===== src/rtl/trigger_unit.sv =====
`default_nettype none
// trigger_unit: selects one trigger source, edge-detects it, applies dead time and busy veto,
// classifies long levels as accelerator cycles and keeps accepted/vetoed/cycle counters.
module trigger_unit #(
  parameter int NSRC  = 4,
  parameter int SELW  = 2,
  parameter int DEADW = 8,
  parameter int LENW  = 12,
  parameter int CNTW  = 32
) (
  input  logic             clk,
  input  logic             rst,
  input  logic [NSRC-1:0]  trigsrc,
  input  logic [SELW-1:0]  trigsel,
  input  logic             trigen,
  input  logic             busy,
  input  logic [DEADW-1:0] deadtime,
  input  logic [LENW-1:0]  cyclen,
  input  logic             cntclr,
  output logic             trigpulse,
  output logic             cycleend,
  output logic             cyclebegin,
  output logic             cycleon,
  output logic [CNTW-1:0]  trigcnt,
  output logic [CNTW-1:0]  vetocnt,
  output logic [CNTW-1:0]  cyclecnt
);

  typedef enum logic {
    ST_IDLE  = 1'b0,
    ST_CYCLE = 1'b1
  } state_t;

  state_t           state_q;
  logic             trigmux_q;
  logic             trigdly_q;
  logic [DEADW-1:0] deadcnt_q;
  logic [LENW-1:0]  lencnt_q;
  logic             trigpulse_q;
  logic             cycleend_q;
  logic             cyclebegin_q;
  logic [CNTW-1:0]  trigcnt_q,  trigcnt_d;
  logic [CNTW-1:0]  vetocnt_q,  vetocnt_d;
  logic [CNTW-1:0]  cyclecnt_q, cyclecnt_d;

  logic sel_bit;
  logic rise;
  logic dead;
  logic accept;
  logic veto;

  // Select values with no matching source fall through to constant 0.
  always_comb begin
    sel_bit = 1'b0;
    for (int i = 0; i < NSRC; i++) begin
      if (trigsel == SELW'(i)) sel_bit = trigsrc[i];
    end
  end

  assign rise   = trigmux_q & ~trigdly_q;
  assign dead   = |deadcnt_q;
  assign accept = rise & trigen & ~busy & ~dead;
  assign veto   = rise & trigen & (busy | dead);

  always_ff @(posedge clk or posedge rst) begin
    if (rst) begin
      state_q      <= ST_IDLE;
      trigmux_q    <= 1'b0;
      trigdly_q    <= 1'b0;
      deadcnt_q    <= '0;
      lencnt_q     <= '0;
      trigpulse_q  <= 1'b0;
      cycleend_q   <= 1'b0;
      cyclebegin_q <= 1'b0;
    end else begin
      trigmux_q    <= sel_bit;
      trigdly_q    <= trigmux_q;
      trigpulse_q  <= accept;
      cycleend_q   <= 1'b0;
      cyclebegin_q <= 1'b0;

      if (accept) begin
        deadcnt_q <= deadtime;
      end else if (dead) begin
        deadcnt_q <= deadcnt_q - DEADW'(1);
      end

      // Only an accepted rise loads the length counter, so vetoed levels never form a cycle.
      if (!trigmux_q) begin
        lencnt_q <= '0;
        if (state_q == ST_CYCLE) begin
          state_q      <= ST_IDLE;
          cyclebegin_q <= 1'b1;
        end
      end else if (accept) begin
        lencnt_q <= cyclen;
      end else if (lencnt_q == LENW'(1)) begin
        lencnt_q   <= '0;
        state_q    <= ST_CYCLE;
        cycleend_q <= 1'b1;
      end else if (lencnt_q > LENW'(1)) begin
        lencnt_q <= lencnt_q - LENW'(1);
      end
    end
  end

  always_comb begin
    trigcnt_d  = trigcnt_q + CNTW'(trigpulse_q);
    cyclecnt_d = cyclecnt_q + CNTW'(cycleend_q);
    vetocnt_d  = vetocnt_q;
    if (veto && !(&vetocnt_q)) vetocnt_d = vetocnt_q + CNTW'(1);
    if (cntclr) begin
      trigcnt_d  = '0;
      vetocnt_d  = '0;
      cyclecnt_d = '0;
    end
  end

  always_ff @(posedge clk or posedge rst) begin
    if (rst) begin
      trigcnt_q  <= '0;
      vetocnt_q  <= '0;
      cyclecnt_q <= '0;
    end else begin
      trigcnt_q  <= trigcnt_d;
      vetocnt_q  <= vetocnt_d;
      cyclecnt_q <= cyclecnt_d;
    end
  end

  assign trigpulse  = trigpulse_q;
  assign cycleend   = cycleend_q;
  assign cyclebegin = cyclebegin_q;
  assign cycleon    = (state_q == ST_IDLE);
  assign trigcnt    = trigcnt_q;
  assign vetocnt    = vetocnt_q;
  assign cyclecnt   = cyclecnt_q;

endmodule
`default_nettype wire


===== config.mk =====
export PLATFORM = ihp-sg13g2
export DESIGN_NAME = trigger_unit
export DESIGN_NICKNAME = d
export VERILOG_FILES = /design/src/rtl/trigger_unit.sv
export SDC_FILE = /design/constraint.sdc
export NUM_CORES = 1
export LEC_CHECK = 0
export BUFFER_PORTS_ARGS = -buffer_cell sg13g2_buf_2
export CELL_PAD_IN_SITES_DETAIL_PLACEMENT = 0
export CELL_PAD_IN_SITES_GLOBAL_PLACEMENT = 2
export CORE_ASPECT_RATIO = 0.7
export CORE_MARGIN = 20
export CORE_UTILIZATION = 40
export CTS_CLUSTER_SIZE = 5
export DETAILED_ROUTE_END_ITERATION = 10
export PLACE_DENSITY_LB_ADDON = 0.1
export SKIP_LAST_GASP = 1
export SLEW_MARGIN = 20
export SYNTH_ARGS = -nofsm -noshare
export SYNTH_HDL_FRONTEND = slang
export SYNTH_SLANG_ARGS = --single-unit
export TNS_END_PERCENT = 5

===== constraint.sdc =====
create_clock -name clk -period 6.7 [get_ports clk]
set_clock_uncertainty 0.15 [all_clocks]
set_input_delay 0.335 -clock clk [delete_from_list [all_inputs] [get_ports clk]]
set_output_delay 0.335 -clock clk [all_outputs]
set_load 0.02 [all_outputs]

==> impl_metrics.tcl, run 1 <==
set metrics [dict create \
    hold_end "lencnt_q[7]" \
    fin_crit_ps 2111 \
    htree_levels 5 \
    slew_headroom_pct 82.79 \
    clkLatencyLatePin_ps 360 \
    r2r_end "trigcnt[23]" \
    wl_metal3_um 10620 \
    hold_depth 3 \
    pre_cts_slack_ps 4579 \
    hp-start "cyclen[7]" \
    violations "fanout limit" \
    fmax_ghz 0.4737 \
    rsz0062_at_grt "no" \
    viasPerCell 5.970 \
    synthesis.nets 718 \
    clock_sinks 122 \
    instances_no_fill 892 \
    start_util_pct 41.80 \
    final_common_cell "buf_2" \
    first_global_vias 5569 \
    layout-drive-gt1-share_pct 21.19 \
    hp-class "input pin to flop" \
    utilization_pct 52.38 \
    vdd_drop_max_mv 2.401 \
    critical_path_required_ps 6780 \
    cts_buffers 49 \
    drv_fanout 1 \
    crit_top_cell "nand4_1" \
    cp_cell_sequence "nand4_1 -> nor4_1 -> nand4_1 -> buf_1 -> or3_1 -> a21oi_1" \
    grt_max_degree 17 \
    synth_area_per_cell_um2 16.77 \
    multi_input_area_um2 5049 \
    drt_iter0_drc 209 \
    worstPathBufferInverterCount 1 \
    yosys_warnings 1 \
    syn_area_um2 11520 \
    drc 0 \
    grt.total_usage_pct 7.186 \
    die_x_um 242.9 \
    rr_startpoint "trigcnt[0]" \
    firstDrtPassIters 4 \
    worst_pin_slew_ps 431.6 \
    synth.ff_latch_count 122 \
    overflow 0 \
    post-synth-top-area-cell "dfrbpq_1" \
    area_growth_pct 25.30 \
    die_area_um2 44200 \
    synth_top_area_share_pct 51.87 \
    fillers 1567 \
    synthFlopType "dfrbpq_1" \
    grt_pass1_wl_um 37770 \
    rrSetupSlack_ps 4590 \
    p_leak_nw 907.1 \
    dp_hpwl_um 18050 \
    drt_wl_total_um 23780 \
    nets 919 \
    core_area_um2 27560 \
    cap_viol_max_count 0 \
    finalCritPeriodShare_pct 31.51 \
    worstPathArrival_ps 2190 \
    ioPinCount 131 \
    tapCellCount 0 \
    die_h_um 182.0 \
    reg2regPathDepth 6 \
    path_max_fanout 8 \
    synth_cell_types 35 \
    tns_ps 0 \
    crit_path_end_kind "flop" \
    critical_path_class "flop to flop" \
    regArea_um2 5977 \
    status "finished, violations left" \
    path_delay_family "simple AND/OR/NAND/NOR gates" \
    port_buffers 130 \
    routedWlPerCell_um 26.66 \
    cts_tree "done" \
    layout_common_cells "buf_2, dfrbpq_1, nor2_1" \
    vias 5325 \
    yosys-top-cells-area "dfrbpq_1, nor2_1, xor2_1" \
    finalWorstSetupSlack_ps 4589 \
    post-cts-setup-buffers 0 \
    n_antenna_cell 0 \
    wl_metal4_um 120 \
    dp.cells 825 \
    path_clk_slew_ps 20 \
    powerDensity_nw_per_um2 139.3 \
    clk_path_buf_depth 3 \
    finalHoldViolCount 0 \
    cpPeakStageDelay_ps 460 \
    row_count 36 \
    grt_antenna_before_repair 0 \
    yosysSeqAreaShare_pct 51.87 \
    drv_slew 0 \
    cts-root-buf "buf_8" \
    metal2Wirelength_um 13040 \
    synthCells 687 \
    slowest_stage "nor4_1" \
    drtAntennaViolNets 0 \
    globalplace.congestion 0.5142 \
    start_kind "flop" \
    setup_viol 0 \
]
==> power breakdown <==
part,total (mW),internal (mW),switching [mW]
clock network,0.989,0.709,0.280
registers,0.987,0.986,0.00136
logic,0.0349,0.0136,0.0212
total,2.01,1.71,0.302
==> metal layers <==
layer	track usage, %	up-vias	share of wire, %
Metal1	-	2876	-
Metal4	0	0	0.50
Metal2	17.56	2409	55
Metal3	11.76	40	45
Metal5	0	-	0
==> through the flow <==
step	power, mW	instance area, µm²	hold slack, ps
final	2.011	14440	19.94
after global routing	2.064	14440	3.066
after CTS	2.023	14440	1.486
after detailed placement	1.026	12710	142.8
after global placement	1.026	12710	134.2
after floorplan	1.015	11520	42.21
==> flip-flops by register name (all words and copies together) (netlist names), 8 cells and up <==
signal and cells:
trigcnt 32, deadcnt_q 8, cyclecnt 32, lencnt_q 12
vetocnt 32
==> worst max-delay path by stage <==
stage	from	endpoint	slack [ps]	cells after the start
6_report	trigcnt[0]	trigcnt[23]	4590	6
5_1_grt	trigcnt[0]	trigcnt[21]	4370	6
4_1_cts	trigcnt[0]	trigcnt[23]	4550	6
3_5_place_dp	trigcnt[0]	trigcnt[23]	4580	6
3_3_place_gp	rst	vetocnt[31]	4670	7
2_1_floorplan	rst	cyclebegin	3920	1
==> cells by family after synthesis <==
family                 after synthesis  synth area share [%]
buffers and inverters               68                 4.314
AND/OR/NAND/NOR                    336                 27.07
multiplexers                        16                 2.692
AO/OA/AOI/OAI                       92                 7.384
flip-flops                         122                 51.87
XOR/XNOR                            53                 6.676
==> synth_stat cells, types with 5 or more instances <==
master,instances
a21oi_1,44
and2_1,7
and3_1,5
buf_1,27
buf_2,6
buf_4,6
dfrbpq_1,122
inv_1,28
mux2_1,15
nand2_1,44
nand3_1,37
nand4_1,28
nor2_1,92
nor2b_1,14
nor3_1,32
nor4_1,13
o21ai_1,43
or2_1,6
or3_1,32
or4_1,6
xnor2_1,23
xor2_1,30
==> area by class of cell <==
class                      instances  share of cell area [%]
clock inverter                     6                  0.2262
multi-input combinational        497                   34.97
clock buffer                      49                   10.42
timing repair buffer             189                   11.89
inverter                          29                   1.106
sequential                       122                   41.39
==> worst reg2reg max path: cells and delay by family, from the launching register on <==
kind / cells / stage delay [ps]
buf+inv: 1 / 200
simple gates: 4 / 1330
compound gates: 1 / 80
flops: 1 / 220
==> timing repair <==
action | in CTS | in global routing
resized for setup | 0 | 0
hold buffers | 12 | 0
endpoints found under the hold margin | 12 | 0
No activity file was read; power rests on OpenSTA's default activity.
==> run 2: changes to the inputs <==
--- a/config.mk
+++ b/config.mk
@@ -10,7 +10,7 @@
 export CELL_PAD_IN_SITES_GLOBAL_PLACEMENT = 2
 export CORE_ASPECT_RATIO = 0.7
 export CORE_MARGIN = 20
-export CORE_UTILIZATION = 40
+export CORE_UTILIZATION = 37
 export CTS_CLUSTER_SIZE = 5
 export DETAILED_ROUTE_END_ITERATION = 10
 export PLACE_DENSITY_LB_ADDON = 0.1
==> constraint.sdc (replaced) <==
create_clock -name clk -period 1.95 [get_ports clk]
set_clock_uncertainty 0.15 [all_clocks]
set_input_delay 0.0975 -clock clk [delete_from_list [all_inputs] [get_ports clk]]
set_output_delay 0.0975 -clock clk [all_outputs]
set_load 0.02 [all_outputs]
==> impl_metrics.tcl, run 2 (synthesis results as in run 1) <==
set metrics [dict create \
    hold_end "deadcnt_q[0]" \
    grt_antenna_before_repair 0 \
    nets 957 \
    drt_wl_total_um 25290 \
    start_util_pct 38.07 \
    powerDensity_nw_per_um2 465.9 \
    critical_path_class "flop to flop" \
    cap_viol_max_count 0 \
    drv_fanout 1 \
    area_growth_pct 29.46 \
    routedWlPerCell_um 27.19 \
    die_area_um2 47090 \
    first_global_vias 5821 \
    hp-start "busy" \
    dp_hpwl_um 18970 \
    grt_max_degree 17 \
    finalPower_mw 6.950 \
    hold_slack_ps 50.37 \
    status "finished, violations left" \
    vdd_drop_max_mv 20.32 \
    clkLatencyLatePin_ps 360 \
    cts-root-buf "buf_8" \
    drt_iter0_drc 232 \
    clock_sinks 122 \
    tapCellCount 0 \
    port_buffers 130 \
    start_kind "flop" \
    tns_ps 0 \
    finalCritPeriodShare_pct 95.30 \
    htree_levels 5 \
    p_leak_nw 1052 \
    worstPathArrival_ps 1950 \
    drc 0 \
    core_area_um2 30270 \
    firstDrtPassIters 4 \
    path_clk_slew_ps 20 \
    die_h_um 187.7 \
    fin_crit_ps 1858 \
    setup_viol 0 \
    path_max_fanout 7 \
    instances_no_fill 930 \
    r2r_end "lencnt_q[9]" \
    hp-class "input pin to flop" \
    row_count 38 \
    rrSetupSlack_ps 90 \
    hold_depth 5 \
    reg2regPathDepth 9 \
    layout_common_cells "buf_2, dfrbpq_1, nor2_1" \
    n_antenna_cell 0 \
    cts_buffers 49 \
    drv_slew 0 \
    worst_pin_slew_ps 382.2 \
    die_x_um 250.9 \
    globalplace.congestion 0.5064 \
    crit_path_end_kind "flop" \
    ioPinCount 131 \
    slew_headroom_pct 84.76 \
    viasPerCell 5.908 \
    fmax_ghz 0.5381 \
    cts_tree "done" \
    rsz0062_at_grt "yes" \
    drtAntennaViolNets 0 \
    layout-drive-gt1-share_pct 21.29 \
    vias 5494 \
    violations "fanout limit" \
    grt_pass1_wl_um 39520 \
    final_common_cell "buf_2" \
    finalHoldViolCount 0 \
    overflow 0 \
    critical_path_required_ps 2040 \
    dp.cells 840 \
    grt.total_usage_pct 7.079 \
    clk_path_buf_depth 3 \
    rr_startpoint "deadcnt_q[1]" \
]
[run 2: layer usage]
| metal | up-vias | routed length (µm) | GRT usage [%] |
|---|---|---|---|
| Metal2 | 2513 | 13200 | 16.29 |
| Metal1 | 2967 | - | - |
| Metal5 | - | 0 | 0 |
| Metal4 | 0 | 36 | 0 |
| Metal3 | 14 | 12050 | 12.35 |
[run 2: worst max path at each step]
stage                  from          end  slack, ps  depth (start not counted)
3_3_place_gp     trigcnt[0]  trigcnt[22]        180                          6
3_5_place_dp     trigcnt[0]  trigcnt[22]        160                          6
2_1_floorplan    vetocnt[0]  vetocnt[10]        370                          7
6_report       deadcnt_q[1]  lencnt_q[9]         90                          9
5_1_grt        deadcnt_q[1]  lencnt_q[9]        -30                          9
4_1_cts           trigdly_q  lencnt_q[9]         30                          9
[run 2: per-stage QoR]
step                      util [%]  cell area [µm²]  setup WS [ps]
after floorplan                  -            11530          372.4
after global placement       42.38            12830          182.4
after detailed placement     42.38            12830          155.3
after CTS                    49.13            14870          27.29
after global routing         49.29            14920         -29.48
final                        49.29            14920          91.66
[run 2: timing repair]
item / in CTS / in global routing
endpoints found under the hold margin: 41 / 0
setup buffers: 0 / 4
endpoints found under the setup margin: 0 / 5
hold buffers: 31 / 0
resized for setup: 0 / 1
[run 2: layout make-up]
type / instances / area (µm²)
fill: 1754 / 15350
timing repair buffer: 227 / 2183
clock buffer: 49 / 1504
multi-input combinational: 497 / 5060
clock inverter: 6 / 32.66
inverter: 29 / 161.5
sequential: 122 / 5977
[run 2: power breakdown]
group	internal, mW	switching [mW]
Sequential	3.39	0.00224
Clock	2.44	0.978
Combinational	0.0650	0.0811
Total	5.89	1.06
[run 2: worst max-delay path: stages (launching register included)]
cell           delay, ps
dfrbpq_1             200
or4_1                290
nor2_2               110
nand2_2               60
inv_2                 80
or4_1                110
o21ai_1               80
buf_1                140
nor3_1               120
dlygate4sd3_1        380
==> run 3: changes to the inputs <==
--- a/config.mk
+++ b/config.mk
@@ -5,17 +5,19 @@
 export SDC_FILE = /design/constraint.sdc
 export NUM_CORES = 1
 export LEC_CHECK = 0
+export ABC_AREA = 1
 export BUFFER_PORTS_ARGS = -buffer_cell sg13g2_buf_2
 export CELL_PAD_IN_SITES_DETAIL_PLACEMENT = 0
 export CELL_PAD_IN_SITES_GLOBAL_PLACEMENT = 2
 export CORE_ASPECT_RATIO = 0.7
 export CORE_MARGIN = 20
 export CORE_UTILIZATION = 37
+export CTS_BUF_LIST = sg13g2_buf_4
 export CTS_CLUSTER_SIZE = 5
 export DETAILED_ROUTE_END_ITERATION = 10
 export PLACE_DENSITY_LB_ADDON = 0.1
 export SKIP_LAST_GASP = 1
-export SLEW_MARGIN = 20
+export SLEW_MARGIN = 30
 export SYNTH_ARGS = -nofsm -noshare
 export SYNTH_HDL_FRONTEND = slang
 export SYNTH_SLANG_ARGS = --single-unit
==> impl_metrics.tcl, run 3 <==
set metrics [dict create \
    worstPathArrival_ps 2630 \
    synth_cell_types 30 \
    final_common_cell "buf_1" \
    yosys_warnings 1 \
    nets 1129 \
    drt_wl_total_um 25260 \
    grt_antenna_before_repair 0 \
    clkLatencyLatePin_ps 390 \
    synth_top_area_share_pct 53.12 \
    busiest_layer "Metal2" \
    metal2Wirelength_um 13310 \
    post-synth-top-area-cell "dfrbpq_1" \
    start_kind "flop" \
    finalCritPeriodShare_pct 128.9 \
    cts-root-buf "buf_4" \
    pre_cts_slack_ps -609.7 \
    violations "fanout limit, setup timing" \
    synth_area_per_cell_um2 15.69 \
    p_comb_share_pct 9.2 \
    ioPinCount 131 \
    drc 0 \
    netlist_top_cells_count "dfrbpq_1, nor2_1, inv_1" \
    path_clk_slew_ps 40 \
    hp-class "input pin to flop" \
    first_global_vias 6232 \
    internal-power_mw 4.686 \
    grt_max_degree 17 \
    clock_sinks 122 \
    core_area_um2 29070 \
    post-synth-top-count-cell "dfrbpq_1" \
    finalHoldViolCount 0 \
    synth.ff_latch_count 122 \
    p_sw_mw 1.021 \
    firstDrtPassIters 4 \
    grt_use_metal3_pct 12.40 \
    tapCellCount 0 \
    drv_slew 0 \
    cts_tree "done" \
    port_buffers 130 \
    grt.total_usage_pct 7.370 \
    synthFlopType "dfrbpq_1" \
    synthesis.nets 748 \
    viasPerCell 5.351 \
    finalWorstSetupSlack_ps -563.4 \
    p_leak_nw 961.1 \
    status "finished, violations left" \
    grt_pass1_wl_um 39700 \
    crit_path_end_kind "flop" \
    finalPower_mw 5.708 \
    start_util_pct 38.71 \
    area_growth_pct 32.28 \
    globalplace.congestion 0.5220 \
    yosys-top-cells-area "dfrbpq_1, nor2_1, nor3_1" \
    utilization_pct 51.20 \
    powerDensity_nw_per_um2 383.5 \
    layout-drive-gt1-share_pct 22.50 \
    yosysSeqAreaShare_pct 53.12 \
    worst_pin_slew_ps 252.2 \
    wl_metal3_um 11750 \
    seqPwrFrac_pct 62.6 \
    die_h_um 185.9 \
    die_x_um 248.4 \
    critical_path_required_ps 2060 \
    wl_metal4_um 204 \
    power_frac_clock_pct 28.2 \
    dp_hpwl_um 19800 \
    cts_buffers 49 \
    drt_iter0_drc 214 \
    row_count 37 \
    layout_common_cells "buf_1, buf_2, dfrbpq_1" \
    routedWlPerCell_um 22.93 \
    cap_viol_max_count 0 \
    fin_crit_ps 2513 \
    synthCells 717 \
    slew_headroom_pct 89.94 \
    grtUsagemetal2_pct 17.69 \
    rsz0062_at_grt "yes" \
    sw_frac_of_total_pct 17.89 \
    die_area_um2 46180 \
    path_max_fanout 7 \
    n_antenna_cell 0 \
    clk_path_buf_depth 3 \
    fmax_ghz 0.3979 \
    place_area_um2 13500 \
    syn_area_um2 11250 \
    critical_path_class "flop to flop" \
    drtAntennaViolNets 0 \
    setup_viol 58 \
    vias 5897 \
    htree_levels 5 \
    vdd_drop_max_mv 8.077 \
    grt_use_metal4_pct 0 \
    drv_fanout 1 \
    final_area_um2 14880 \
    overflow 0 \
]
[run 3: layout make-up]
| cell class | instances | area (µm²) |
|---|---|---|
| clock buffer | 49 | 711.2 |
| clock inverter | 6 | 32.66 |
| fill | 1705 | 14190 |
| inverter | 87 | 479.0 |
| multi-input combinational | 480 | 4502 |
| sequential | 122 | 5980 |
| timing repair buffer | 358 | 3179 |
[run 3: cell families after synthesis]
| family | Yosys count | synth area share [%] |
|---|---|---|
| AOI/OAI and AO/OA | 47 | 3.918 |
| xor gates and xnor gates | 22 | 2.838 |
| buffers and inverters | 115 | 6.870 |
| DFF | 122 | 53.12 |
| and+or+nand+nor | 411 | 33.25 |
[run 3: metal layers]
| metal | share of wire (%) | up-vias |
|---|---|---|
| Metal4 | 0.81 | 0 |
| Metal2 | 53 | 2600 |
| Metal3 | 46 | 57 |
| Metal5 | 0 | - |
| Metal1 | - | 3240 |
[run 3: critical path: stages (launching register included)]
cell and delay [ps]:
dfrbpq_1 190, inv_2 40, nor3_2 110, nand4_1 150, nor3_2 110, nand4_1 150, nor3_2 110, nand4_1 190
nor3_2 120, nand4_1 160, nor3_2 110, nand3_1 130, nor3_2 100, nand3_1 140, nand2_2 140, buf_2 140
nand3_1 80, nand2_1 50
[run 3: final timing paths]
| check | start | to | slack [ps] | cells after the start |
|---|---|---|---|---|
| min in group asynchronous | rst | vetocnt[3] | 180 | 3 |
| setup / recovery | vetocnt[3] | vetocnt[26] | -560 | 17 |
| hold reg to reg | trigmux_q | trigdly_q | 120 | 0 |
| hold / removal | busy | deadcnt_q[4] | 20 | 5 |
| setup reg to reg | vetocnt[3] | vetocnt[26] | -560 | 17 |
| max in group asynchronous | rst | vetocnt[16] | 850 | 5 |
[run 3: power groups by stage]
stage	clock (mW)	sequential [mW]	combinational, mW
after global placement	0	3.61	0.485
after detailed placement	0	3.61	0.495
after global routing	1.77	3.58	0.600
after floorplan	0	3.61	0.336
after CTS	1.64	3.57	0.529
final	1.61	3.57	0.527
[run 3: through the flow]
step | hold WS [ps] | TNS [ps] | cells
final | 18.87 | -26380 | 1102
after global routing | 31.52 | -44290 | 1102
after CTS | 6.505 | -27180 | 1097
after detailed placement | 130.1 | -27140 | 999
after global placement | 123.0 | -22080 | 999
after floorplan | 53.01 | -26590 | 717
[run 3: timing repair]
| item | in CTS | in global routing |
|---|---|---|
| resized for setup | 1 | 8 |
| hold buffers | 26 | 0 |
| endpoints found under the hold margin | 46 | 0 |
| setup buffers | 17 | 5 |
| setup endpoints to repair | 58 | 83 |
| pin swaps | 1 | 1 |
